The PDK used here is IHP SG13G2 with a modified .lib file: the timing, capacitance and power values were changed, while the .lef, .gds and wire RC files are unchanged. All results below are for the modified .lib, and differ from what the original PDK gives.

## config.mk

```make
export PLATFORM = ihp-sg13g2
export DESIGN_NAME = control_hazard_unit
export DESIGN_NICKNAME = d
export VERILOG_FILES = /design/src/rtl/ctrl_pkg.sv /design/src/rtl/hazard_detect.sv /design/src/rtl/control_hazard_unit.sv
export SDC_FILE = /design/constraint.sdc
export NUM_CORES = 1
export LEC_CHECK = 0
export ABC_CLOCK_PERIOD_IN_PS = 1750
export BUFFER_PORTS_ARGS = -buffer_cell sg13g2_buf_2
export CAP_MARGIN = 0
export CORE_AREA = 18 18 98 101
export DETAILED_ROUTE_END_ITERATION = 6
export DIE_AREA = 0 0 116 119
export LIB_FILES = /design/modified/sg13g2_stdcell_typ_1p20V_25C.lib
export PLACE_DENSITY = 0.95
export SLEW_MARGIN = 20
export SYNTH_ARGS = -nofsm -noshare
export SYNTH_HDL_FRONTEND = slang
export SYNTH_SLANG_ARGS = --single-unit
```

## constraint.sdc

```tcl
create_clock -name vclk -period 1.75
set_clock_uncertainty 0.1 [all_clocks]
set_input_delay 0.0875 -clock vclk [all_inputs]
set_output_delay 0.0875 -clock vclk [all_outputs]
set_load 0.05 [all_outputs]
```

## src/rtl/ctrl_pkg.sv

```systemverilog
// rtl/ctrl_pkg.sv - RV32I opcode, ALU and control-select encodings for control_hazard_unit
package ctrl_pkg;

   localparam logic [6:0] OP_R      = 7'b0110011;
   localparam logic [6:0] OP_I      = 7'b0010011;
   localparam logic [6:0] OP_LOAD   = 7'b0000011;
   localparam logic [6:0] OP_STORE  = 7'b0100011;
   localparam logic [6:0] OP_BRANCH = 7'b1100011;
   localparam logic [6:0] OP_JAL    = 7'b1101111;
   localparam logic [6:0] OP_JALR   = 7'b1100111;
   localparam logic [6:0] OP_LUI    = 7'b0110111;
   localparam logic [6:0] OP_AUIPC  = 7'b0010111;

   localparam logic [5:0] ALU_ADD       = 6'b000000;
   localparam logic [5:0] ALU_PASS_A    = 6'b011111;
   localparam logic [2:0] ALU_BRANCH_HI = 3'b010;

   typedef enum logic [1:0] {
      NPC_PLUS4  = 2'b00,
      NPC_TARGET = 2'b01,
      NPC_HOLD   = 2'b10
   } next_pc_sel_e;

   typedef enum logic [1:0] {
      OPA_RS1  = 2'b00,
      OPA_PC   = 2'b01,
      OPA_PC4  = 2'b10,
      OPA_ZERO = 2'b11
   } operand_a_sel_e;

   typedef enum logic [1:0] {
      EXT_I = 2'b00,
      EXT_S = 2'b01,
      EXT_U = 2'b10,
      EXT_B = 2'b11
   } extend_sel_e;

endpackage

```

## src/rtl/hazard_detect.sv

```systemverilog
// rtl/hazard_detect.sv - i-mem, d-mem and control-flow hazard flags
// Flags are purely combinational so reset never masks them.
module hazard_detect
   import ctrl_pkg::*;
#(
   parameter int ADDRESS_BITS = 20
) (
   input  logic [6:0]              opcode_decode,
   input  logic [6:0]              opcode_execute,
   input  logic                    branch_execute,
   input  logic                    fetch_valid,
   input  logic                    fetch_ready,
   input  logic [ADDRESS_BITS-1:0] issue_PC,
   input  logic [ADDRESS_BITS-1:0] fetch_address_in,
   input  logic                    memory_valid,
   input  logic                    memory_ready,
   input  logic                    load_memory,
   input  logic                    store_memory,
   input  logic [ADDRESS_BITS-1:0] load_address,
   input  logic [ADDRESS_BITS-1:0] memory_address_in,
   output logic                    i_mem_hazard,
   output logic                    d_mem_issue_hazard,
   output logic                    d_mem_recv_hazard,
   output logic                    JALR_branch_hazard,
   output logic                    JAL_hazard
);

   assign i_mem_hazard       = ~fetch_ready | (fetch_valid & (fetch_address_in != issue_PC));
   assign d_mem_issue_hazard = (load_memory | store_memory) & ~memory_ready;
   assign d_mem_recv_hazard  = load_memory & (~memory_valid | (memory_address_in != load_address));
   assign JALR_branch_hazard = (opcode_execute == OP_JALR) |
                               ((opcode_execute == OP_BRANCH) & branch_execute);
   assign JAL_hazard         = (opcode_decode == OP_JAL);

endmodule

```

## src/rtl/control_hazard_unit.sv

```systemverilog
// rtl/control_hazard_unit.sv - RV32I decode/control, hazard handling and next-PC select
// Optional CTRL_SCAN_DEBUG_EN adds a free-running cycle counter with scan-windowed debug prints.
module control_hazard_unit
   import ctrl_pkg::*;
#(
   parameter int CORE            = 0,
   parameter int ADDRESS_BITS    = 20,
   parameter int NUM_BYTES       = 4,
   parameter int LOG2_NUM_BYTES  = $clog2(NUM_BYTES),
   parameter int SCAN_CYCLES_MIN = 0,
   parameter int SCAN_CYCLES_MAX = 1000
) (
   input  logic                      clock,
   input  logic                      reset,
   input  logic [6:0]                opcode_decode,
   input  logic [6:0]                opcode_execute,
   input  logic [2:0]                funct3,
   input  logic [6:0]                funct7,
   input  logic [ADDRESS_BITS-1:0]   JALR_target_execute,
   input  logic [ADDRESS_BITS-1:0]   branch_target_execute,
   input  logic [ADDRESS_BITS-1:0]   JAL_target_decode,
   input  logic                      branch_execute,
   input  logic                      true_data_hazard,
   input  logic                      fetch_valid,
   input  logic                      fetch_ready,
   input  logic                      issue_request,
   input  logic [ADDRESS_BITS-1:0]   issue_PC,
   input  logic [ADDRESS_BITS-1:0]   fetch_address_in,
   input  logic                      memory_valid,
   input  logic                      memory_ready,
   input  logic                      load_memory,
   input  logic                      store_memory,
   input  logic [ADDRESS_BITS-1:0]   load_address,
   input  logic [ADDRESS_BITS-1:0]   memory_address_in,
   input  logic                      scan,
   output logic                      branch_op,
   output logic                      memRead,
   output logic [5:0]                ALU_operation,
   output logic                      memWrite,
   output logic [LOG2_NUM_BYTES-1:0] log2_bytes,
   output logic                      unsigned_load,
   output logic [1:0]                next_PC_sel,
   output logic [1:0]                operand_A_sel,
   output logic                      operand_B_sel,
   output logic [1:0]                extend_sel,
   output logic                      regWrite,
   output logic [ADDRESS_BITS-1:0]   target_PC,
   output logic                      i_mem_read,
   output logic                      i_mem_hazard,
   output logic                      d_mem_issue_hazard,
   output logic                      d_mem_recv_hazard,
   output logic                      JALR_branch_hazard,
   output logic                      JAL_hazard
);

   logic stall_hold;
   logic redirect;

   hazard_detect #(
      .ADDRESS_BITS (ADDRESS_BITS)
   ) u_hazard_detect (
      .opcode_decode      (opcode_decode),
      .opcode_execute     (opcode_execute),
      .branch_execute     (branch_execute),
      .fetch_valid        (fetch_valid),
      .fetch_ready        (fetch_ready),
      .issue_PC           (issue_PC),
      .fetch_address_in   (fetch_address_in),
      .memory_valid       (memory_valid),
      .memory_ready       (memory_ready),
      .load_memory        (load_memory),
      .store_memory       (store_memory),
      .load_address       (load_address),
      .memory_address_in  (memory_address_in),
      .i_mem_hazard       (i_mem_hazard),
      .d_mem_issue_hazard (d_mem_issue_hazard),
      .d_mem_recv_hazard  (d_mem_recv_hazard),
      .JALR_branch_hazard (JALR_branch_hazard),
      .JAL_hazard         (JAL_hazard)
   );

   assign stall_hold = d_mem_issue_hazard | d_mem_recv_hazard | true_data_hazard;
   assign redirect   = JALR_branch_hazard | JAL_hazard;

   always_comb begin
      if (opcode_execute == OP_JALR)
         target_PC = JALR_target_execute;
      else if ((opcode_execute == OP_BRANCH) && branch_execute)
         target_PC = branch_target_execute;
      else
         target_PC = JAL_target_decode;
   end

   always_comb begin
      branch_op     = 1'b0;
      memRead       = 1'b0;
      memWrite      = 1'b0;
      regWrite      = 1'b0;
      unsigned_load = 1'b0;
      operand_B_sel = 1'b0;
      ALU_operation = ALU_ADD;
      log2_bytes    = '0;
      operand_A_sel = OPA_RS1;
      extend_sel    = EXT_I;

      case (opcode_decode)
         OP_R: begin
            regWrite      = 1'b1;
            ALU_operation = {2'b00, funct7[5], funct3};
         end
         OP_I: begin
            regWrite      = 1'b1;
            operand_B_sel = 1'b1;
            // Only shift-immediates carry the arithmetic/logical bit in funct7.
            ALU_operation = (funct3[1:0] == 2'b01) ? {2'b00, funct7[5], funct3}
                                                   : {3'b000, funct3};
         end
         OP_LOAD: begin
            regWrite      = 1'b1;
            memRead       = 1'b1;
            operand_B_sel = 1'b1;
            log2_bytes    = LOG2_NUM_BYTES'(funct3[1:0]);
            unsigned_load = funct3[2];
         end
         OP_STORE: begin
            memWrite      = 1'b1;
            operand_B_sel = 1'b1;
            log2_bytes    = LOG2_NUM_BYTES'(funct3[1:0]);
            extend_sel    = EXT_S;
         end
         OP_BRANCH: begin
            branch_op     = 1'b1;
            ALU_operation = {ALU_BRANCH_HI, funct3};
            extend_sel    = EXT_B;
         end
         OP_JAL, OP_JALR: begin
            regWrite      = 1'b1;
            ALU_operation = ALU_PASS_A;
            operand_A_sel = OPA_PC4;
         end
         OP_LUI: begin
            regWrite      = 1'b1;
            operand_B_sel = 1'b1;
            operand_A_sel = OPA_ZERO;
            extend_sel    = EXT_U;
         end
         OP_AUIPC: begin
            regWrite      = 1'b1;
            operand_B_sel = 1'b1;
            operand_A_sel = OPA_PC;
            extend_sel    = EXT_U;
         end
         default: ;
      endcase

      if (true_data_hazard) begin
         regWrite  = 1'b0;
         memRead   = 1'b0;
         memWrite  = 1'b0;
         branch_op = 1'b0;
      end

      if (stall_hold)
         next_PC_sel = NPC_HOLD;
      else if (redirect)
         next_PC_sel = NPC_TARGET;
      else if (i_mem_hazard)
         next_PC_sel = NPC_HOLD;
      else
         next_PC_sel = NPC_PLUS4;

      i_mem_read = ~stall_hold;

      // Reset gates every state-changing control immediately, without waiting for a clock.
      if (reset) begin
         regWrite    = 1'b0;
         memRead     = 1'b0;
         memWrite    = 1'b0;
         branch_op   = 1'b0;
         i_mem_read  = 1'b0;
         next_PC_sel = NPC_PLUS4;
      end
   end

   logic unused_fields;
   assign unused_fields = ^{funct7[6], funct7[4:0], issue_request};

`ifdef CTRL_SCAN_DEBUG_EN
   logic [31:0] cycle_q;
   logic [31:0] cycle_d;

   assign cycle_d = cycle_q + 32'd1;

   always_ff @(posedge clock or posedge reset) begin
      if (reset)
         cycle_q <= 32'd0;
      else
         cycle_q <= cycle_d;
   end

   always_ff @(posedge clock) begin
      if (scan && (cycle_q >= 32'(SCAN_CYCLES_MIN)) && (cycle_q <= 32'(SCAN_CYCLES_MAX))) begin
         $display("core %0d cycle %0d: i_mem %b d_issue %b d_recv %b jalr_br %b jal %b next_PC_sel %b target_PC %h",
                  CORE, cycle_q, i_mem_hazard, d_mem_issue_hazard, d_mem_recv_hazard,
                  JALR_branch_hazard, JAL_hazard, next_PC_sel, target_PC);
      end
   end
`else
   localparam int unused_dbg_params = CORE + SCAN_CYCLES_MIN + SCAN_CYCLES_MAX;
   logic unused_dbg;
   assign unused_dbg = ^{clock, scan};
`endif

endmodule

```

## ihp-sg13g2_excerpts/config.mk

```make
# Some lines of ihp-sg13g2/config.mk
# The design's config.mk overrides what is set with ?=.
export DONT_USE_CELLS += \
sg13g2_lgcp_1 \
sg13g2_sighold \
sg13g2_slgcp_1 \
sg13g2_dfrbp_2
export MIN_ROUTING_LAYER    ?= Metal2
export MAX_ROUTING_LAYER    ?= Metal5
```

## ihp-sg13g2_excerpts/tech.lef

```lef
# Some lines of ihp-sg13g2/lef/sg13g2_tech.lef
LAYER Metal1
  TYPE ROUTING ;
  DIRECTION HORIZONTAL ;
  PITCH 0.42 ;
  WIDTH 0.16 ;
END Metal1
LAYER Metal2
  TYPE ROUTING ;
  DIRECTION VERTICAL ;
  PITCH 0.48 ;
  WIDTH 0.20 ;
END Metal2
LAYER Metal3
  TYPE ROUTING ;
  DIRECTION HORIZONTAL ;
  PITCH 0.42 ;
  WIDTH 0.20 ;
END Metal3
LAYER Metal4
  TYPE ROUTING ;
  DIRECTION VERTICAL ;
  PITCH 0.48 ;
  WIDTH 0.20 ;
END Metal4
LAYER Metal5
  TYPE ROUTING ;
  DIRECTION HORIZONTAL ;
  PITCH 0.42 ;
  WIDTH 0.20 ;
END Metal5
# Some lines of ihp-sg13g2/lef/sg13g2_stdcell.lef
SITE CoreSite
  CLASS CORE ;
  SIZE 0.48 BY 3.78 ;
END CoreSite
```

## ihp-sg13g2_excerpts/setRC.tcl

```tcl
# Some lines of ihp-sg13g2/setRC.tcl
# Resistance in kohm and capacitance in pF, per um of wire. Final timing uses extracted values instead.
set_layer_rc -layer Metal2 -resistance 2.53519E-03 -capacitance 1.69121E-04
set_layer_rc -layer Metal3 -resistance 1.54329E-03 -capacitance 1.82832E-04
set_layer_rc -layer Metal4 -resistance 6.31424E-04 -capacitance 1.66454E-04
set_layer_rc -layer Metal5 -resistance 6.84051E-04 -capacitance 8.57431E-05
set_wire_rc -signal -resistance 2.07259E-03 -capacitance 1.73072E-04
set_wire_rc -clock -resistance 2.48603E-03 -capacitance 1.44812E-04
```

## ihp-sg13g2_excerpts/modified/cells.lib

```liberty
/* Modified .lib (not the original IHP SG13G2 values) */
/* An excerpt, not the whole library; the values are the modified ones that the flow read. It holds,
   for a selection of cell families, the type with the most instances after synthesis (run 1). Some
   cells of the worst setup path after synthesis (run 1) are included. Delay tables are given for
   some arcs of that path, cut to the rows and columns near its slews and loads. Where several
   tables fit an arc's edges, the slowest sets its delay; tables that set no delay on this path are
   left out. Further tables are examples, with their first few index points only. Everything else is
   left out. */
/* /design/modified/sg13g2_stdcell_typ_1p20V_25C.lib (modified) */
library (sg13g2_stdcell_typ_1p20V_25C) {
  delay_model : table_lookup;
  capacitive_load_unit (1,pf);
  leakage_power_unit : "1pW";
  time_unit : "1ns";
  voltage_unit : "1V";
  nom_voltage : 1.2;
  power_lut_template (POWER_7x7ds1) {
    variable_1 : input_transition_time;
    variable_2 : total_output_net_capacitance;
  }
  lu_table_template (TIMING_DELAY_7x7ds1) {
    variable_1 : input_net_transition;
    variable_2 : total_output_net_capacitance;
  }
  cell (sg13g2_a21oi_1) {
    area : 9.072;
    cell_leakage_power : 85.8578;
    pin (Y) {
      direction : "output";
      function : "!((A1*A2)+B1)";
      max_capacitance : 0.3;
      timing () {
        related_pin : "A2";
        timing_sense : negative_unate;
        timing_type : combinational;
        cell_fall (TIMING_DELAY_7x7ds1) {
          index_1 ("0.0966, 0.174, 0.3294");
          index_2 ("0.039, 0.0648");
          values ( \
            "0.184895, 0.266244", \
            "0.211798, 0.294067", \
            "0.25887, 0.346384" \
          );
        }
      }
      internal_power () {
        related_pin : "B1";
        rise_power (POWER_7x7ds1) {
          index_1 ("0.0186, 0.0966, 0.174");
          index_2 ("0.001, 0.0234, 0.039");
          values ( \
            "0.00149925, 0.00179838, 0.00177079", \
            "0.00145951, 0.00163201, 0.00166412", \
            "0.00156246, 0.00158083, 0.00162061" \
          );
        }
      }
    }
    pin (A1) {
      direction : "input";
      capacitance : 0.00418935;
      rise_capacitance : 0.00415043;
      fall_capacitance : 0.00422827;
    }
    pin (A2) {
      direction : "input";
      capacitance : 0.00423879;
      rise_capacitance : 0.00430319;
      fall_capacitance : 0.00417439;
    }
    pin (B1) {
      direction : "input";
      capacitance : 0.00400082;
      rise_capacitance : 0.00409883;
      fall_capacitance : 0.00390283;
    }
  }
  cell (sg13g2_and2_1) {
    area : 9.072;
    cell_leakage_power : 61.9245;
    pin (X) {
      direction : "output";
      function : "(A*B)";
      max_capacitance : 0.3;
      timing () {
        related_pin : "A";
        timing_sense : positive_unate;
        timing_type : combinational;
        cell_rise (TIMING_DELAY_7x7ds1) {
          index_1 ("0.0186, 0.0966");
          index_2 ("0.001, 0.0234");
          values ( \
            "0.0875127, 0.178308", \
            "0.130003, 0.222083" \
          );
        }
      }
    }
    pin (A) {
      direction : "input";
      capacitance : 0.00366129;
      rise_capacitance : 0.00366389;
      fall_capacitance : 0.00365867;
    }
    pin (B) {
      direction : "input";
      capacitance : 0.00365201;
      rise_capacitance : 0.00372888;
      fall_capacitance : 0.00357515;
    }
  }
  cell (sg13g2_buf_8) {
    area : 23.5872;
    cell_leakage_power : 505.664;
    pin (X) {
      direction : "output";
      function : "A";
      max_capacitance : 2.4;
      timing () {
        related_pin : "A";
        timing_sense : positive_unate;
        timing_type : combinational;
        cell_rise (TIMING_DELAY_7x7ds1) {
          index_1 ("0.0186, 0.0966");
          index_2 ("0.001, 0.1872");
          values ( \
            "0.0787773, 0.181483", \
            "0.132087, 0.23645" \
          );
        }
      }
    }
    pin (A) {
      direction : "input";
      capacitance : 0.0102789;
      rise_capacitance : 0.0104506;
      fall_capacitance : 0.0101073;
    }
  }
  cell (sg13g2_inv_1) {
    area : 5.4432;
    cell_leakage_power : 30.2415;
    pin (Y) {
      direction : "output";
      function : "!(A)";
      max_capacitance : 0.3;
      timing () {
        related_pin : "A";
        timing_sense : negative_unate;
        timing_type : combinational;
        cell_rise (TIMING_DELAY_7x7ds1) {
          index_1 ("0.0186, 0.0966");
          index_2 ("0.001, 0.0234");
          values ( \
            "0.0228268, 0.0942356", \
            "0.0442151, 0.141391" \
          );
        }
      }
    }
    pin (A) {
      direction : "input";
      capacitance : 0.00410045;
      rise_capacitance : 0.00417446;
      fall_capacitance : 0.00402647;
    }
  }
  cell (sg13g2_nand2_1) {
    area : 7.2576;
    cell_leakage_power : 36.5605;
    pin (Y) {
      direction : "output";
      function : "!(A*B)";
      max_capacitance : 0.3;
    }
    pin (A) {
      direction : "input";
      capacitance : 0.00430004;
      rise_capacitance : 0.00436218;
      fall_capacitance : 0.00423789;
    }
    pin (B) {
      direction : "input";
      capacitance : 0.0044374;
      rise_capacitance : 0.00461308;
      fall_capacitance : 0.0042617;
    }
  }
  cell (sg13g2_nand4_1) {
    area : 10.8864;
    pin (Y) {
      direction : "output";
      function : "!(A*B*C*D)";
      max_capacitance : 0.3;
      timing () {
        related_pin : "D";
        timing_sense : negative_unate;
        timing_type : combinational;
        cell_fall (TIMING_DELAY_7x7ds1) {
          index_1 ("0.0186, 0.0966, 0.174");
          index_2 ("0.001, 0.0234");
          values ( \
            "0.0680242, 0.21393", \
            "0.0892111, 0.237788", \
            "0.10373, 0.257018" \
          );
        }
      }
    }
    pin (A) {
      direction : "input";
      capacitance : 0.00427783;
      rise_capacitance : 0.00432468;
      fall_capacitance : 0.00423097;
    }
    pin (B) {
      direction : "input";
      capacitance : 0.00448541;
      rise_capacitance : 0.0046294;
      fall_capacitance : 0.0043414;
    }
    pin (C) {
      direction : "input";
      capacitance : 0.00451331;
      rise_capacitance : 0.00467625;
      fall_capacitance : 0.00435038;
    }
    pin (D) {
      direction : "input";
      capacitance : 0.00446902;
      rise_capacitance : 0.00465069;
      fall_capacitance : 0.00428736;
    }
  }
  cell (sg13g2_nor2b_1) {
    area : 9.072;
    cell_leakage_power : 53.4058;
    pin (Y) {
      direction : "output";
      function : "!(A+!B_N)";
      max_capacitance : 0.3;
      internal_power () {
        related_pin : "B_N";
        rise_power (POWER_7x7ds1) {
          index_1 ("0.0186, 0.0966");
          index_2 ("0.001, 0.0234, 0.039");
          values ( \
            "0.00309975, 0.00321857, 0.00321009", \
            "0.00302897, 0.00318106, 0.00324762" \
          );
        }
      }
    }
    pin (A) {
      direction : "input";
      capacitance : 0.00380052;
      rise_capacitance : 0.00389659;
      fall_capacitance : 0.00370445;
    }
    pin (B_N) {
      direction : "input";
      capacitance : 0.00294571;
      rise_capacitance : 0.00298497;
      fall_capacitance : 0.00290646;
    }
  }
  cell (sg13g2_nor4_1) {
    area : 10.8864;
    pin (Y) {
      direction : "output";
      function : "!(A+B+C+D)";
      max_capacitance : 0.3;
      timing () {
        related_pin : "C";
        timing_sense : negative_unate;
        timing_type : combinational;
        cell_rise (TIMING_DELAY_7x7ds1) {
          index_1 ("0.174, 0.3294");
          index_2 ("0.0234, 0.039, 0.0648, 0.108");
          values ( \
            "0.37753, 0.545052, 0.821729, 1.2838", \
            "0.422461, 0.591646, 0.868312, 1.33408" \
          );
        }
      }
    }
    pin (A) {
      direction : "input";
      capacitance : 0.00388277;
      rise_capacitance : 0.00383812;
      fall_capacitance : 0.00392742;
    }
    pin (B) {
      direction : "input";
      capacitance : 0.0039039;
      rise_capacitance : 0.00389203;
      fall_capacitance : 0.00391576;
    }
    pin (C) {
      direction : "input";
      capacitance : 0.00386403;
      rise_capacitance : 0.00388202;
      fall_capacitance : 0.00384602;
    }
    pin (D) {
      direction : "input";
      capacitance : 0.00368237;
      rise_capacitance : 0.0038018;
      fall_capacitance : 0.00356295;
    }
  }
  cell (sg13g2_o21ai_1) {
    area : 9.072;
    cell_leakage_power : 49.3896;
    pin (Y) {
      direction : "output";
      function : "!((A1+A2)*B1)";
      max_capacitance : 0.3;
      timing () {
        related_pin : "A1";
        timing_sense : negative_unate;
        timing_type : combinational;
        cell_rise (TIMING_DELAY_7x7ds1) {
          index_1 ("0.0186, 0.0966");
          index_2 ("0.001, 0.0234, 0.039");
          values ( \
            "0.0909044, 0.304133, 0.450138", \
            "0.129674, 0.348204, 0.494594" \
          );
        }
      }
    }
    pin (A1) {
      direction : "input";
      capacitance : 0.00468645;
      rise_capacitance : 0.00481521;
      fall_capacitance : 0.0045577;
    }
    pin (A2) {
      direction : "input";
      capacitance : 0.00464343;
      rise_capacitance : 0.00490328;
      fall_capacitance : 0.00438359;
    }
    pin (B1) {
      direction : "input";
      capacitance : 0.00446139;
      rise_capacitance : 0.00458647;
      fall_capacitance : 0.0043363;
    }
  }
  cell (sg13g2_or2_2) {
    area : 10.8864;
    cell_leakage_power : 67.2476;
    pin (X) {
      direction : "output";
      function : "(A+B)";
      max_capacitance : 0.6;
      timing () {
        related_pin : "A";
        timing_sense : positive_unate;
        timing_type : combinational;
        cell_rise (TIMING_DELAY_7x7ds1) {
          index_1 ("0.0186, 0.0966, 0.174");
          index_2 ("0.001, 0.0468");
          values ( \
            "0.0872164, 0.181025", \
            "0.14164, 0.236455", \
            "0.178818, 0.27644" \
          );
        }
      }
    }
    pin (A) {
      direction : "input";
      capacitance : 0.00284906;
      rise_capacitance : 0.00283547;
      fall_capacitance : 0.00286267;
    }
    pin (B) {
      direction : "input";
      capacitance : 0.00264901;
      rise_capacitance : 0.00270979;
      fall_capacitance : 0.00258822;
    }
  }
  cell (sg13g2_tielo) {
    area : 7.2576;
    cell_leakage_power : 34.7088;
    pin (L_LO) {
      direction : "output";
      function : "0";
    }
  }
  cell (sg13g2_xnor2_1) {
    area : 14.5152;
    cell_leakage_power : 118.808;
    pin (Y) {
      direction : "output";
      function : "!(A^B)";
      max_capacitance : 0.3;
      timing () {
        related_pin : "A";
        timing_sense : positive_unate;
        timing_type : combinational;
        when : "B";
        cell_rise (TIMING_DELAY_7x7ds1) {
          index_1 ("0.0186, 0.0966, 0.174");
          index_2 ("0.001, 0.0234, 0.039");
          values ( \
            "0.0721956, 0.139494, 0.18232", \
            "0.102871, 0.171144, 0.214182", \
            "0.123854, 0.193227, 0.236431" \
          );
        }
      }
      internal_power () {
        related_pin : "B";
        rise_power (POWER_7x7ds1) {
          index_1 ("0.0186, 0.0966, 0.174");
          index_2 ("0.001, 0.0234, 0.039");
          values ( \
            "0.00556826, 0.00554512, 0.00541879", \
            "0.00533223, 0.00544258, 0.00541577", \
            "0.00533613, 0.00545234, 0.00541385" \
          );
        }
      }
    }
    pin (A) {
      direction : "input";
      capacitance : 0.00635262;
      rise_capacitance : 0.00639013;
      fall_capacitance : 0.00631512;
    }
    pin (B) {
      direction : "input";
      capacitance : 0.00574979;
      rise_capacitance : 0.00577386;
      fall_capacitance : 0.00572572;
    }
  }
}
```

Results with the modified .lib:
# Word-level counts from Yosys, hierarchy flattened
# Index checks and enable logic that the tools add are counted.
[op_classes]
n_bitwise = 15
eq_ne = 14
n_reduce_logical = 6
muxes = 26
[ops]
columns = ["op", "n"]
rows = [
  ["20-bit 2-to-1 mux", 2],
  ["20-bit != test", 2],
  ["7-bit equality test (second input constant)", 5],
  ["7-bit by 6-bit equality test with 1-bit output (second input constant)", 3],
  ["5-bit one-hot mux with 4 select lines", 1],
  ["1-bit 2-to-1 mux", 15],
  ["7-bit by 5-bit equality test with 1-bit output (second input constant)", 2],
  ["2-bit one-hot mux with 3 select lines", 2],
  ["2-bit 2-to-1 mux", 5],
  ["7-bit by 2-bit equality test with 1-bit output (second input constant)", 1],
  ["1-bit OR", 7],
  ["7-bit OR reduction", 1],
  ["2-bit OR reduction", 3],
  ["5-bit OR reduction", 1],
  ["1-bit bitwise AND", 4],
  ["4-bit 2-to-1 mux", 1],
  ["1-bit inverter", 4],
  ["2-bit by 1-bit equality test with 1-bit output (second input constant)", 1],
  ["1-bit logical AND", 1],
]
[totals]
word_cells = 61
ff_bits = 0

# Depth between registers and ports, before layout
# Gate-level depths: netlist (run 1).
[depth]
ltp_word = 7
ltp_mapped = 7
ltp_nobuf = 6

# Hierarchy
# A second synthesis (run 1) with hierarchy kept.
[unflattened]
hier_cells = 239
area_unflattened_um2 = 2643.5
[modules_own_cells]
columns = ["mod", "seq_area_each_um2", "cells_each", "area_per_inst_um2", "n_inst"]
rows = [
  ["control_hazard_unit", 0.0, 170, 1792.6, 1],
  ["hazard_detect", 0.0, 69, 850.9, 1],
]

# Worst setup path before layout (run 1)
# OpenSTA, ideal clock, no wires.
[synth_timing]
path_kind = "input port to output port"
startpoint = "input memory_address_in[9]"
endpoint = "output next_PC_sel[0]"
slack_ns = -0.297
arrival_time_ns = 1.860
required_ns = 1.562
path_buffers = 0
path_stages = 6
cell_sequence = "xnor2_1 nand4_1 nor4_1 a21oi_1 nor4_1 nor2b_1"
[synth_between]
elab_chain_cells = 7
[synth_lines]
columns = ["item", "line", "source"]
rows = [
  ["from (decl)", "control_hazard_unit.sv:34", "input logic [ADDRESS_BITS-1:0] memory_address_in,"],
  ["20-bit != test", "hazard_detect.sv:30", "assign d_mem_recv_hazard = load_memory & (~memory_valid | (memory_address_in != load_address));"],
  ["1-bit OR", "hazard_detect.sv:30", ""],
  ["1-bit bitwise AND", "hazard_detect.sv:30", ""],
  ["named net d_mem_recv_hazard", "control_hazard_unit.sv:51", "output logic d_mem_recv_hazard,"],
  ["1-bit OR (2 in a row)", "control_hazard_unit.sv:82", "assign stall_hold = d_mem_issue_hazard | d_mem_recv_hazard | true_data_hazard;"],
  ["2-bit 2-to-1 mux", "control_hazard_unit.sv:163", "if (stall_hold)"],
  ["2-bit 2-to-1 mux", "control_hazard_unit.sv:175", "if (reset) begin"],
  ["to (decl)", "control_hazard_unit.sv:42", "output logic [1:0] next_PC_sel,"],
]
# The timed path passes the listed nets, and every way through them passes these cells.

# Worst setup path in the final report (run 1)
[layout_timing]
startpoint = "input opcode_execute[0]"
endpoint = "output target_PC[4]"
[layout_between]
elab_chain_cells = 4
word_cells_on_any_way = 5
classes_between = "2 x eq/ne; 2 x mux; 1 x reduce/logical"
[layout_lines]
columns = ["item", "line", "source"]
rows = [
  ["from (decl)", "control_hazard_unit.sv:16", "input logic [6:0] opcode_execute,"],
  ["7-bit equality test", "control_hazard_unit.sv:88", "else if ((opcode_execute == OP_BRANCH) && branch_execute)"],
  ["1-bit logical AND", "control_hazard_unit.sv:88", ""],
  ["20-bit 2-to-1 mux", "control_hazard_unit.sv:88", ""],
  ["20-bit 2-to-1 mux (*)", "control_hazard_unit.sv:86", "if (opcode_execute == OP_JALR)"],
  ["to (decl)", "control_hazard_unit.sv:47", "output logic [ADDRESS_BITS-1:0] target_PC,"],
]
# Every way passes the cells marked *; elsewhere a longest branch is shown, timed or not.

# Cells and area after synthesis (run 1), for the excerpt's cell types
[synth_cell_usage]
columns = ["cell", "n", "area_um2"]
rows = [
  ["xnor2_1", 33, 479.0],
  ["a21oi_1", 27, 244.9],
  ["nor2b_1", 25, 226.8],
  ["nand2_1", 9, 65.3],
  ["inv_1", 9, 49.0],
  ["nand4_1", 8, 87.1],
  ["nor4_1", 7, 76.2],
  ["and2_1", 5, 45.4],
  ["buf_8", 4, 94.3],
  ["o21ai_1", 3, 27.2],
  ["or2_2", 1, 10.9],
  ["tielo", 1, 7.3],
  ["types not in the excerpt (12)", 74, 831.0],
  ["all cells", 206, 2244.4],
]

# Worst setup path after synthesis (run 1), arc by arc
# OpenSTA, ideal clock, no wires.
[synth_path_start]
path_kind = "input port to output port"
port_arrival_ns = 0.0875
[synth_path_arcs]
columns = ["cell", "pins", "edges", "in_slew_ns", "output_load_pF", "cell_delay_ns", "t_out_ns"]
rows = [
  ["xnor2_1", "A to Y", "rise to rise", 0.0000, 0.0046, 0.0758, 0.1633],
  ["nand4_1", "D to Y", "rise to fall", 0.0663, 0.0039, 0.1003, 0.2636],
  ["nor4_1", "A to Y", "fall to rise", 0.0716, 0.0043, 0.1570, 0.4205],
  ["a21oi_1", "A2 to Y", "rise to fall", 0.1262, 0.0578, 0.2547, 0.6752],
  ["nor4_1", "C to Y", "fall to rise", 0.2623, 0.0530, 0.7215, 1.3967],
  ["nor2b_1", "B_N to Y", "rise to rise", 0.8386, 0.0500, 0.4632, 1.8599],
]
[synth_path_end]
arrival_time_ns = 1.8599
required_ns = 1.5625
slack_ns = -0.2974

Results with the modified .lib:
==> results of run 1 <==
[critical path: cells and delay by family]
kind | cells | cell delay (ns)
compound gates | 2 | 0.10
buf+inv | 5 | 0.77
simple gates | 4 | 0.53
[per-stage QoR]
step           setup slack [ns]  instance area [um2]  setup TNS, ns
2_1_floorplan           0.01275                 2266              0
3_5_place_dp            -0.1324                 4179        -0.5273
5_1_grt              -0.0002907                 4191     -0.0002907
3_3_place_gp             0.1990                 4171              0
4_1_cts                0.007347                 4180              0
6_report                0.07258                 4191              0
[worst paths after layout]
check | slack, ns | cells after the start | endpoint | start
worst max-delay path | 0.07 | 11 | target_PC[4] | opcode_execute[0]
worst min-delay path | 0.41 | 4 | target_PC[2] | JALR_target_execute[2]
[placed cells by master, fill, tap and decap left out, drive strengths merged]
cell type / synthesis / final
and2: 5 / 5
a22oi: 1 / 1
nand2: 9 / 9
buf: 11 / 226
and3: 2 / 2
or2: 1 / 1
xor2: 7 / 7
nor2: 23 / 23
xnor2: 33 / 33
a21o: 5 / 5
tielo: 1 / 1
nor4: 7 / 7
nand3: 2 / 2
inv: 9 / 9
nor3: 7 / 7
o21ai: 3 / 3
a21oi: 47 / 47
nor2b: 25 / 25
nand4: 8 / 8
[what timing repair did]
action / in CTS / in global routing
pin swaps: 0 / 0
gates resized for setup: 1 / 2
endpoints found under the setup margin: 5 / 5
hold buffers: 0 / 0
[routing by layer]
layer	GRT usage, %	vias to the layer above
Metal5	0	-
Metal4	0	0
Metal3	16.09	33
Metal2	23.88	829
Metal1	-	1127
[layout make-up]
type	instances	area, um2
multi-input combinational	185	2032
timing repair buffer	226	2103
inverter	9	48.99
tie	1	7.258
fill	335	2134
[kinds of logic (layout without fill, tap and decap cells)]
group	after synthesis	count (layout)
and+or+nand+nor	89	89
AOI/OAI and AO/OA	56	56
xor gates and xnor gates	40	40
other	1	1
buffers and inverters	20	235
[power groups by stage]
stage | Clock, W | Sequential [W] | Combinational, W
after floorplan | 0 | 0 | 0.000149
after global placement | 0 | 0 | 0.000310
after detailed placement | 0 | 0 | 0.000320
after CTS | 0 | 0 | 0.000321
after global routing | 0 | 0 | 0.000344
==> run summary, run 1 <==
most frequent cell after synthesis -> xnor2_1
die area -> 0.01380 mm2
dpl hpwl -> 9940 um
Pre-antenna DRT Iters -> 4
hold crit path type -> in -> out
CP Max Fanout -> 8
sw frac -> 56.72%
leakage -> 106.3 nW
Comb. pwr -> 0.000323 W
Cell variety after synth -> 24
vias in the first global route -> 2034
Die H -> 119 um
register area -> 0 um2
post-synthesis sequential area ratio -> 0%
synth warn -> 1
count of flip-flops and latches -> 0
largest net degree at the start of global routing -> 9
WP data required -> 1.56 ns
initial antenna violation count -> 0
synthesis-to-finish area growth -> 86.74%
Peak VDD IR -> 0.4747 mV
first-pass GRT wire length -> 14930 um
global route overflow -> 0
fin cells -> 421
syn avg cell area -> 10.90 um2
Starting Density -> 35.48%
DRT Metal2 WL -> 5592 um
Nets -> 599
Max power group -> combinational cells
clkbuf count -> 0
Max Freq -> 0.5962 GHz
slowest stage delay, CP -> 0.21 ns
Crit path arrival time -> 1.49 ns
relative slew slack -> 85.05%
fraction of layout cells with a size suffix above 1 -> 57.72%
Netlist Area Pre-Place -> 0.002244 mm2
average wire per standard cell -> 25.29 um
Routed Wire Length -> 10650 um
CP Class -> in -> out
Fin. Hold Viols -> 0
worst-path cell chain -> buf_2 > nor2b_1 > nand4_1 > nor3_2 > buf_8 > buf_8 > buf_4 > nor2b_1 > a21oi_2 > a21oi_1 > buf_2
status -> finished, final reports clean
Tapcells -> 0
Final Power -> 0.0003234 W
Int Power -> 0.0001399 W
post-synth top area share -> 21.34%
share of synthesized cell area in and, or, nand and nor gates -> 35.33%
Psw -> 0.0001835 W
largest family of logic cells by synthesized area -> simple AND/OR/NAND/NOR gates
via/cell ratio -> 4.724
ranking of synthesized cells by instance count -> xnor2_1 (33), a21oi_1 (27), nor2b_1 (25)
hold slack -> 0.4139 ns
mux share of post-synthesis cell area -> 0%
WL Metal3 -> 4912 um
Metal4 wire len -> 141 um
max-cap violations -> 0
antenna viol nets, final -> 0
Worst Setup End Kind -> output port
PD cells -> 77.16 mW/mm2
cell taking the most area after synthesis -> xnor2_1
fin util -> 66.27%
I/O pin cnt -> 222
syn_nets -> 382
combinational group share of total power -> 100.0%
Startpoint Class -> primary input
DR iter-0 viols -> 72
worst slew pin tran -> 0.3749 ns
via count -> 1989
final cycle utilization of the critical path -> 95.85%
post-synthesis compound-gate area fraction -> 28.37%
Seq group -> 0 W
synth top area cells -> xnor2_1 (21%), a21oi_2 (13%), a21oi_1 (11%)
Rows -> 21
Die Wd -> 116 um
# DRC -> 0
uppermost layer routed -> Metal4
XOR/XNOR Fraction of Synth Area -> 25.87%
max-slew violation count -> 0
IO buf count -> 212
Synth Instances -> 206
Placer Congestion -> 0.6227
CORE AREA -> 0.006325 mm2
Setup-failing EPs final -> 0
Antenna diodes -> 0
minimum clock period -> 1.677 ns
Flop pwr share -> 0%
post-CTS setup buffers -> 0
max-fanout violation count -> 0
# placed instances -> 421
total track usage -> 9.722%
CP max stage cell -> buf_2
Note: power is estimated with default switching activity, not from simulation.
==> run 2, diff against run 1 <==
ABC_CLOCK_PERIOD_IN_PS = 1400   (was 1750)
BUFFER_PORTS_ARGS = -buffer_cell sg13g2_buf_4   (was -buffer_cell sg13g2_buf_2)
CORE_AREA = 18 18 106 109   (was 18 18 98 101)
DIE_AREA = 0 0 124 127   (was 0 0 116 119)
PLACE_DENSITY = 0.88   (was 0.95)
clock period = 1.4 ns   (was 1.75 ns; I/O delays follow)
Results with the modified .lib:
==> run 2 against run 1 <==
Utilization increased by 17 points. The flow now finishes with violations (negative setup slack). Largest power group unchanged. Final cell count is 2.4% higher. Worst setup slack got worse by 0.24 ns. Total power up 88%. Flip-flop and latch count stayed put.
==> run summary, run 2 (synthesis gave the netlist of run 1 again) <==
global route overflow -> 0 (unchanged)
I/O pin cnt -> 222 (unchanged)
clkbuf count -> 0 (unchanged)
Tapcells -> 0 (unchanged)
max-cap violations -> 0 (unchanged)
synthesis-to-finish area growth -> 180.7%
vias in the first global route -> 2398 (+18%)
Seq group -> 0 W
combinational group share of total power -> 100.0% (about the same)
initial antenna violation count -> 0 (unchanged)
via/cell ratio -> 5.318 (+13%)
dpl hpwl -> 10930 um (+10%)
die area -> 0.01575 mm2 (+14%)
failing checks -> negative setup slack
Int Power -> 0.0003314 W (+140%)
Flop pwr share -> 0% (unchanged)
Antenna diodes -> 0 (unchanged)
final instance area -> 0.006300 mm2 (+50%)
Post-Route Setup TNS -> -2.260 ns (-2.260 ns)
Max power group -> combinational cells
WL Metal3 -> 7170 um (+46%)
Worst Setup End Kind -> output port
hold crit path type -> in -> out
status -> finished, violations left
PD cells -> 96.32 mW/mm2 (+25%)
Die H -> 127 um (+6.7%)
# fillers -> 238 (-29%)
Die Wd -> 124 um (+6.9%)
WP data required -> 1.23 ns (-0.33 ns)
Placer Congestion -> 0.6579 (+5.7%)
most frequent cells in the layout -> buf_4 (186), a21oi_2 (42), buf_8 (34), xnor2_1 (33), nor2b_2 (19)
max-slew violation count -> 0 (unchanged)
Comb. pwr -> 0.000607 W (+88%)
antenna viol nets, final -> 0 (unchanged)
worst slew pin tran -> 0.3809 ns (+0.006025 ns)
DRT Metal2 WL -> 7040 um (+26%)
fin util -> 82.94% (+17 points)
total track usage -> 11.37% (+1.7 points)
CP Class -> in -> out
Nets -> 609 (+1.7%)
Metal4 wire len -> 496 um (+250%)
leakage -> 123.8 nW (+16%)
Pre-antenna DRT Iters -> 4 (unchanged)
Setup WS post-layout -> -0.1717 ns (-0.2443 ns)
Fin. Hold Viols -> 0 (unchanged)
Crit path arrival time -> 1.40 ns (-0.09 ns)
DR iter-0 viols -> 131 (+82%)
# DRC -> 0 (unchanged)
Startpoint Class -> primary input
Psw -> 0.0002752 W (+50%)
via count -> 2292 (+15%)
Peak VDD IR -> 1.112 mV (+130%)
Rows -> 23 (+9.5%)
average wire per standard cell -> 34.12 um (+35%)
relative slew slack -> 84.81% (-0.24 points)
IO buf count -> 212 (unchanged)
CORE AREA -> 0.007595 mm2 (+20%)
first-pass GRT wire length -> 19500 um (+31%)
max-fanout violation count -> 0 (unchanged)
count of flip-flops and latches -> 0 (unchanged)
Starting Density -> 29.55% (-5.9 points)
fraction of layout cells with a size suffix above 1 -> 73.09% (+15 points)
final cycle utilization of the critical path -> 112.3%
RSZ-0062 raised after global routing -> yes
sw frac -> 45.36% (-11 points)
most common cell after layout, fill and taps aside -> buf_4
largest net degree at the start of global routing -> 9 (unchanged)
Routed Wire Length -> 14710 um (+38%)
placement-stage cell area -> 0.005487 mm2 (+31%)
# placed instances -> 427 (+1.4%)
Setup-failing EPs final -> 22 (+22)
CP Max Fanout -> 7 (-1)
minimum clock period -> 1.572 ns
register area -> 0 um2 (unchanged)
hold buffer count at CTS -> 0 (unchanged)
Max Freq -> 0.6363 GHz
fin cells -> 431 (+2.4%)
## run 2: changes by cell type in the layout (fill, tap and decap cells not counted), sizes merged
cell / before / now
buf: 226 / 236
## run 2: final timing paths
path                                   start             to  slack (ns)  cells past startpoint
worst max-delay path       opcode_execute[5]  target_PC[17]       -0.17                     10
worst min-delay path  JALR_target_execute[9]   target_PC[9]        0.33                      4
## run 2: cell type report
type	instances	area [um2]	share of cell area, %
Inverter	9	48.99	0.7776
Multi-Input combinational cell	185	2319	36.81
Tie cell	1	7.258	0.1152
Timing Repair Buffer	236	3925	62.30
## run 2: power by group through the flow
| stage | combinational (W) | sequential, W | clock, W |
|---|---|---|---|
| after global routing | 0.000635 | 0 | 0 |
| after CTS | 0.000565 | 0 | 0 |
| after detailed placement | 0.000512 | 0 | 0 |
| after global placement | 0.000500 | 0 | 0 |
| after floorplan | 0.000187 | 0 | 0 |
## run 2: worst max-delay path: stages
cell,delay (ns)
buf_16,0.07
nor2b_2,0.09
nand4_1,0.22
nor3_2,0.21
buf_8,0.23
buf_1,0.15
nor2b_1,0.07
a21oi_2,0.07
a21oi_2,0.07
buf_8,0.14
## run 2: routing by layer
metal	vias to the layer above	part of all wire (%)	global-route usage, %
Metal3	72	49	19.85
Metal2	1066	48	25.98
Metal4	0	3.4	0.5183
Metal5	-	0	0
Metal1	1154	-	-
## run 2: metrics by stage
step                      hold slack [ns]  total power, W  setup WS, ns
final                              0.3302       0.0006068       -0.1717
after CTS                          0.3357       0.0005649      -0.02838
after global placement             0.3490       0.0004999      -0.02299
after global routing               0.3399       0.0006353       -0.2342
after floorplan                    0.1061       0.0001868       -0.2091
after detailed placement           0.3531       0.0005121      -0.06710
## run 2: what timing repair did
| item | in CTS | in global routing |
|---|---|---|
| setup buffers | 3 | 1 |
| pin swaps | 6 | 17 |
| resized for setup | 69 | 42 |
| endpoints found under the hold margin | 0 | 0 |
| endpoints found under the setup margin | 19 | 24 |
==> run 3, diff against run 2 <==
ABC_CLOCK_PERIOD_IN_PS = 2000   (was 1400)
CORE_AREA = 18 18 98 101   (was 18 18 106 109)
DIE_AREA = 0 0 116 119   (was 0 0 124 127)
PLACE_DENSITY = 0.95   (was 0.88)
clock period = 2 ns   (was 1.4 ns; I/O delays follow)
Results with the modified .lib:
==> run 3 against run 2 <==
The run now ends clean. Critical path depth shrank 1. Die area shrank 12%. Flip-flop and latch count is the same. Largest power group unchanged.
==> run summary, run 3 (synthesis gave the netlist of run 1 again) <==
status -> finished, final reports clean
Crit path arrival time -> 1.49 ns (+0.09 ns)
final cycle utilization of the critical path -> 84.56%
via count -> 2092 (-8.7%)
I/O pin cnt -> 222 (unchanged)
PD cells -> 68.45 mW/mm2 (-29%)
synthesis-to-finish area growth -> 134.0%
Nets -> 598 (-1.8%)
# placed instances -> 420 (-1.6%)
Comb. pwr -> 0.000359 W (-41%)
first-pass GRT wire length -> 16780 um (-14%)
initial antenna violation count -> 0 (unchanged)
Die H -> 119 um (-6.3%)
clkbuf count -> 0 (unchanged)
CORE AREA -> 0.006325 mm2 (-17%)
worst slew pin tran -> 0.3575 ns (-0.02344 ns)
antenna viol nets, final -> 0 (unchanged)
DR iter-0 viols -> 90 (-31%)
hold buffer count at CTS -> 0 (unchanged)
CP startpoint -> opcode_execute[0]
worst-path cell chain -> buf_4 > nor2b_1 > nand4_1 > nor3_2 > buf_1 > nor2b_1 > a21oi_2 > a21oi_1 > buf_4
CP Buf/Inv Count -> 3 (-1)
Tapcells -> 0 (unchanged)
die area -> 0.01380 mm2 (-12%)
Die Wd -> 116 um (-6.5%)
max-fanout violation count -> 0 (unchanged)
Rows -> 21 (-8.7%)
max-cap violations -> 0 (unchanged)
Psw -> 0.0001655 W (-40%)
Startpoint Class -> primary input
CP max stage cell -> buf_1
WP data required -> 1.80 ns (+0.57 ns)
Pre-antenna DRT Iters -> 4 (unchanged)
total track usage -> 11.28% (-0.090 points)
most frequent cells in the layout -> buf_4 (212), xnor2_1 (33), a21oi_1 (27), nor2b_1 (25), nor2_1 (23)
count of flip-flops and latches -> 0 (unchanged)
IO buf count -> 212 (unchanged)
post-CTS resize count -> 0 (-100%)
# fillers -> 265 (+11%)
post-CTS setup buffers -> 0 (-3)
Worst Setup End Kind -> output port
slowest stage delay, CP -> 0.37 ns (+0.14 ns)
Setup-failing EPs final -> 0 (-100%)
average wire per standard cell -> 28.35 um (-17%)
most common cell after layout, fill and taps aside -> buf_4
relative slew slack -> 85.74% (+0.94 points)
combinational group share of total power -> 100.0% (about the same)
Peak VDD IR -> 0.6708 mV (-40%)
Max Freq -> 0.5913 GHz
Starting Density -> 35.48% (+5.9 points)
fin cells -> 420 (-2.6%)
RSZ-0062 raised after global routing -> no
CP top delay family -> simple AND/OR/NAND/NOR gates
leakage -> 88.14 nW (-29%)
via/cell ratio -> 4.981 (-6.3%)
CP Class -> in -> out
CP Max Fanout -> 8 (+1)
Max power group -> combinational cells
Int Power -> 0.0001938 W (-42%)
Flop pwr share -> 0% (unchanged)
dpl hpwl -> 11330 um (+3.7%)
Fin. Hold Viols -> 0 (unchanged)
global route overflow -> 0 (unchanged)
area taken by multi-input logic gates -> 0.002021 mm2 (-13%)
hold crit path type -> in -> out
minimum clock period -> 1.691 ns
register area -> 0 um2 (unchanged)
Routed Wire Length -> 11910 um (-19%)
Hold Path Origin -> funct3[2]
fin util -> 83.02% (about the same)
Antenna diodes -> 0 (unchanged)
largest net degree at the start of global routing -> 9 (unchanged)
sw frac -> 46.05% (+0.69 points)
max-slew violation count -> 0 (unchanged)
Seq group -> 0 W
# DRC -> 0 (unchanged)
fraction of layout cells with a size suffix above 1 -> 56.19% (-17 points)
vias in the first global route -> 2083 (-13%)
Placer Congestion -> 0.6839 (+4.0%)
Post-Route Setup TNS -> 0 ns (+2.260 ns)
==> run 3: changes by cell type in the layout (fill, tap and decap cells not counted), moves of 5 or more <==
cell and delta:
buf_1 +5, a21oi_1 +22, buf_8 -34, nor2b_1 +19, nor2_1 +17, nor2b_2 -19, a21oi_2 -22, buf_16 -8
buf_4 +26, nor2_2 -17
==> run 3: path summary, 6_finish.rpt <==
kind | end | slack (ns) | cells after the start
max | target_PC[18] | 0.31 | 9
min | unsigned_load | 0.41 | 4
==> run 3: layout make-up <==
type	instances	share of cell area, %
Inverter	9	0.9330
Multi-Input combinational cell	185	38.49
Tie cell	1	0.1382
Timing Repair Buffer	225	60.44
==> run 3: power by group through the flow <==
stage	Clock (W)	Combinational, W	Sequential [W]
3_5_place_dp	0	0.000358	0
5_1_grt	0	0.000379	0
2_1_floorplan	0	0.000130	0
4_1_cts	0	0.000359	0
3_3_place_gp	0	0.000346	0
==> run 3: metal layers <==
metal | routed length [um] | track usage (%) | vias to the layer above
Metal2 | 6290 | 29.36 | 893
Metal3 | 5305 | 17.28 | 67
Metal1 | - | - | 1130
Metal4 | 297 | 0.2810 | 2
Metal5 | 12 | 0 | -
==> run 3: metrics by stage <==
stage               power (W)  setup slack [ns]  instance area (um2)  hold slack (ns)
floorplan           0.0001303            0.2060                 2255           0.1716
global route        0.0003786            0.1388                 5251           0.4184
detailed placement  0.0003578            0.2917                 5251           0.4077
finish              0.0003594            0.3088                 5251           0.4062
global placement    0.0003459            0.3415                 5251           0.4060
CTS                 0.0003588            0.2855                 5251           0.4074
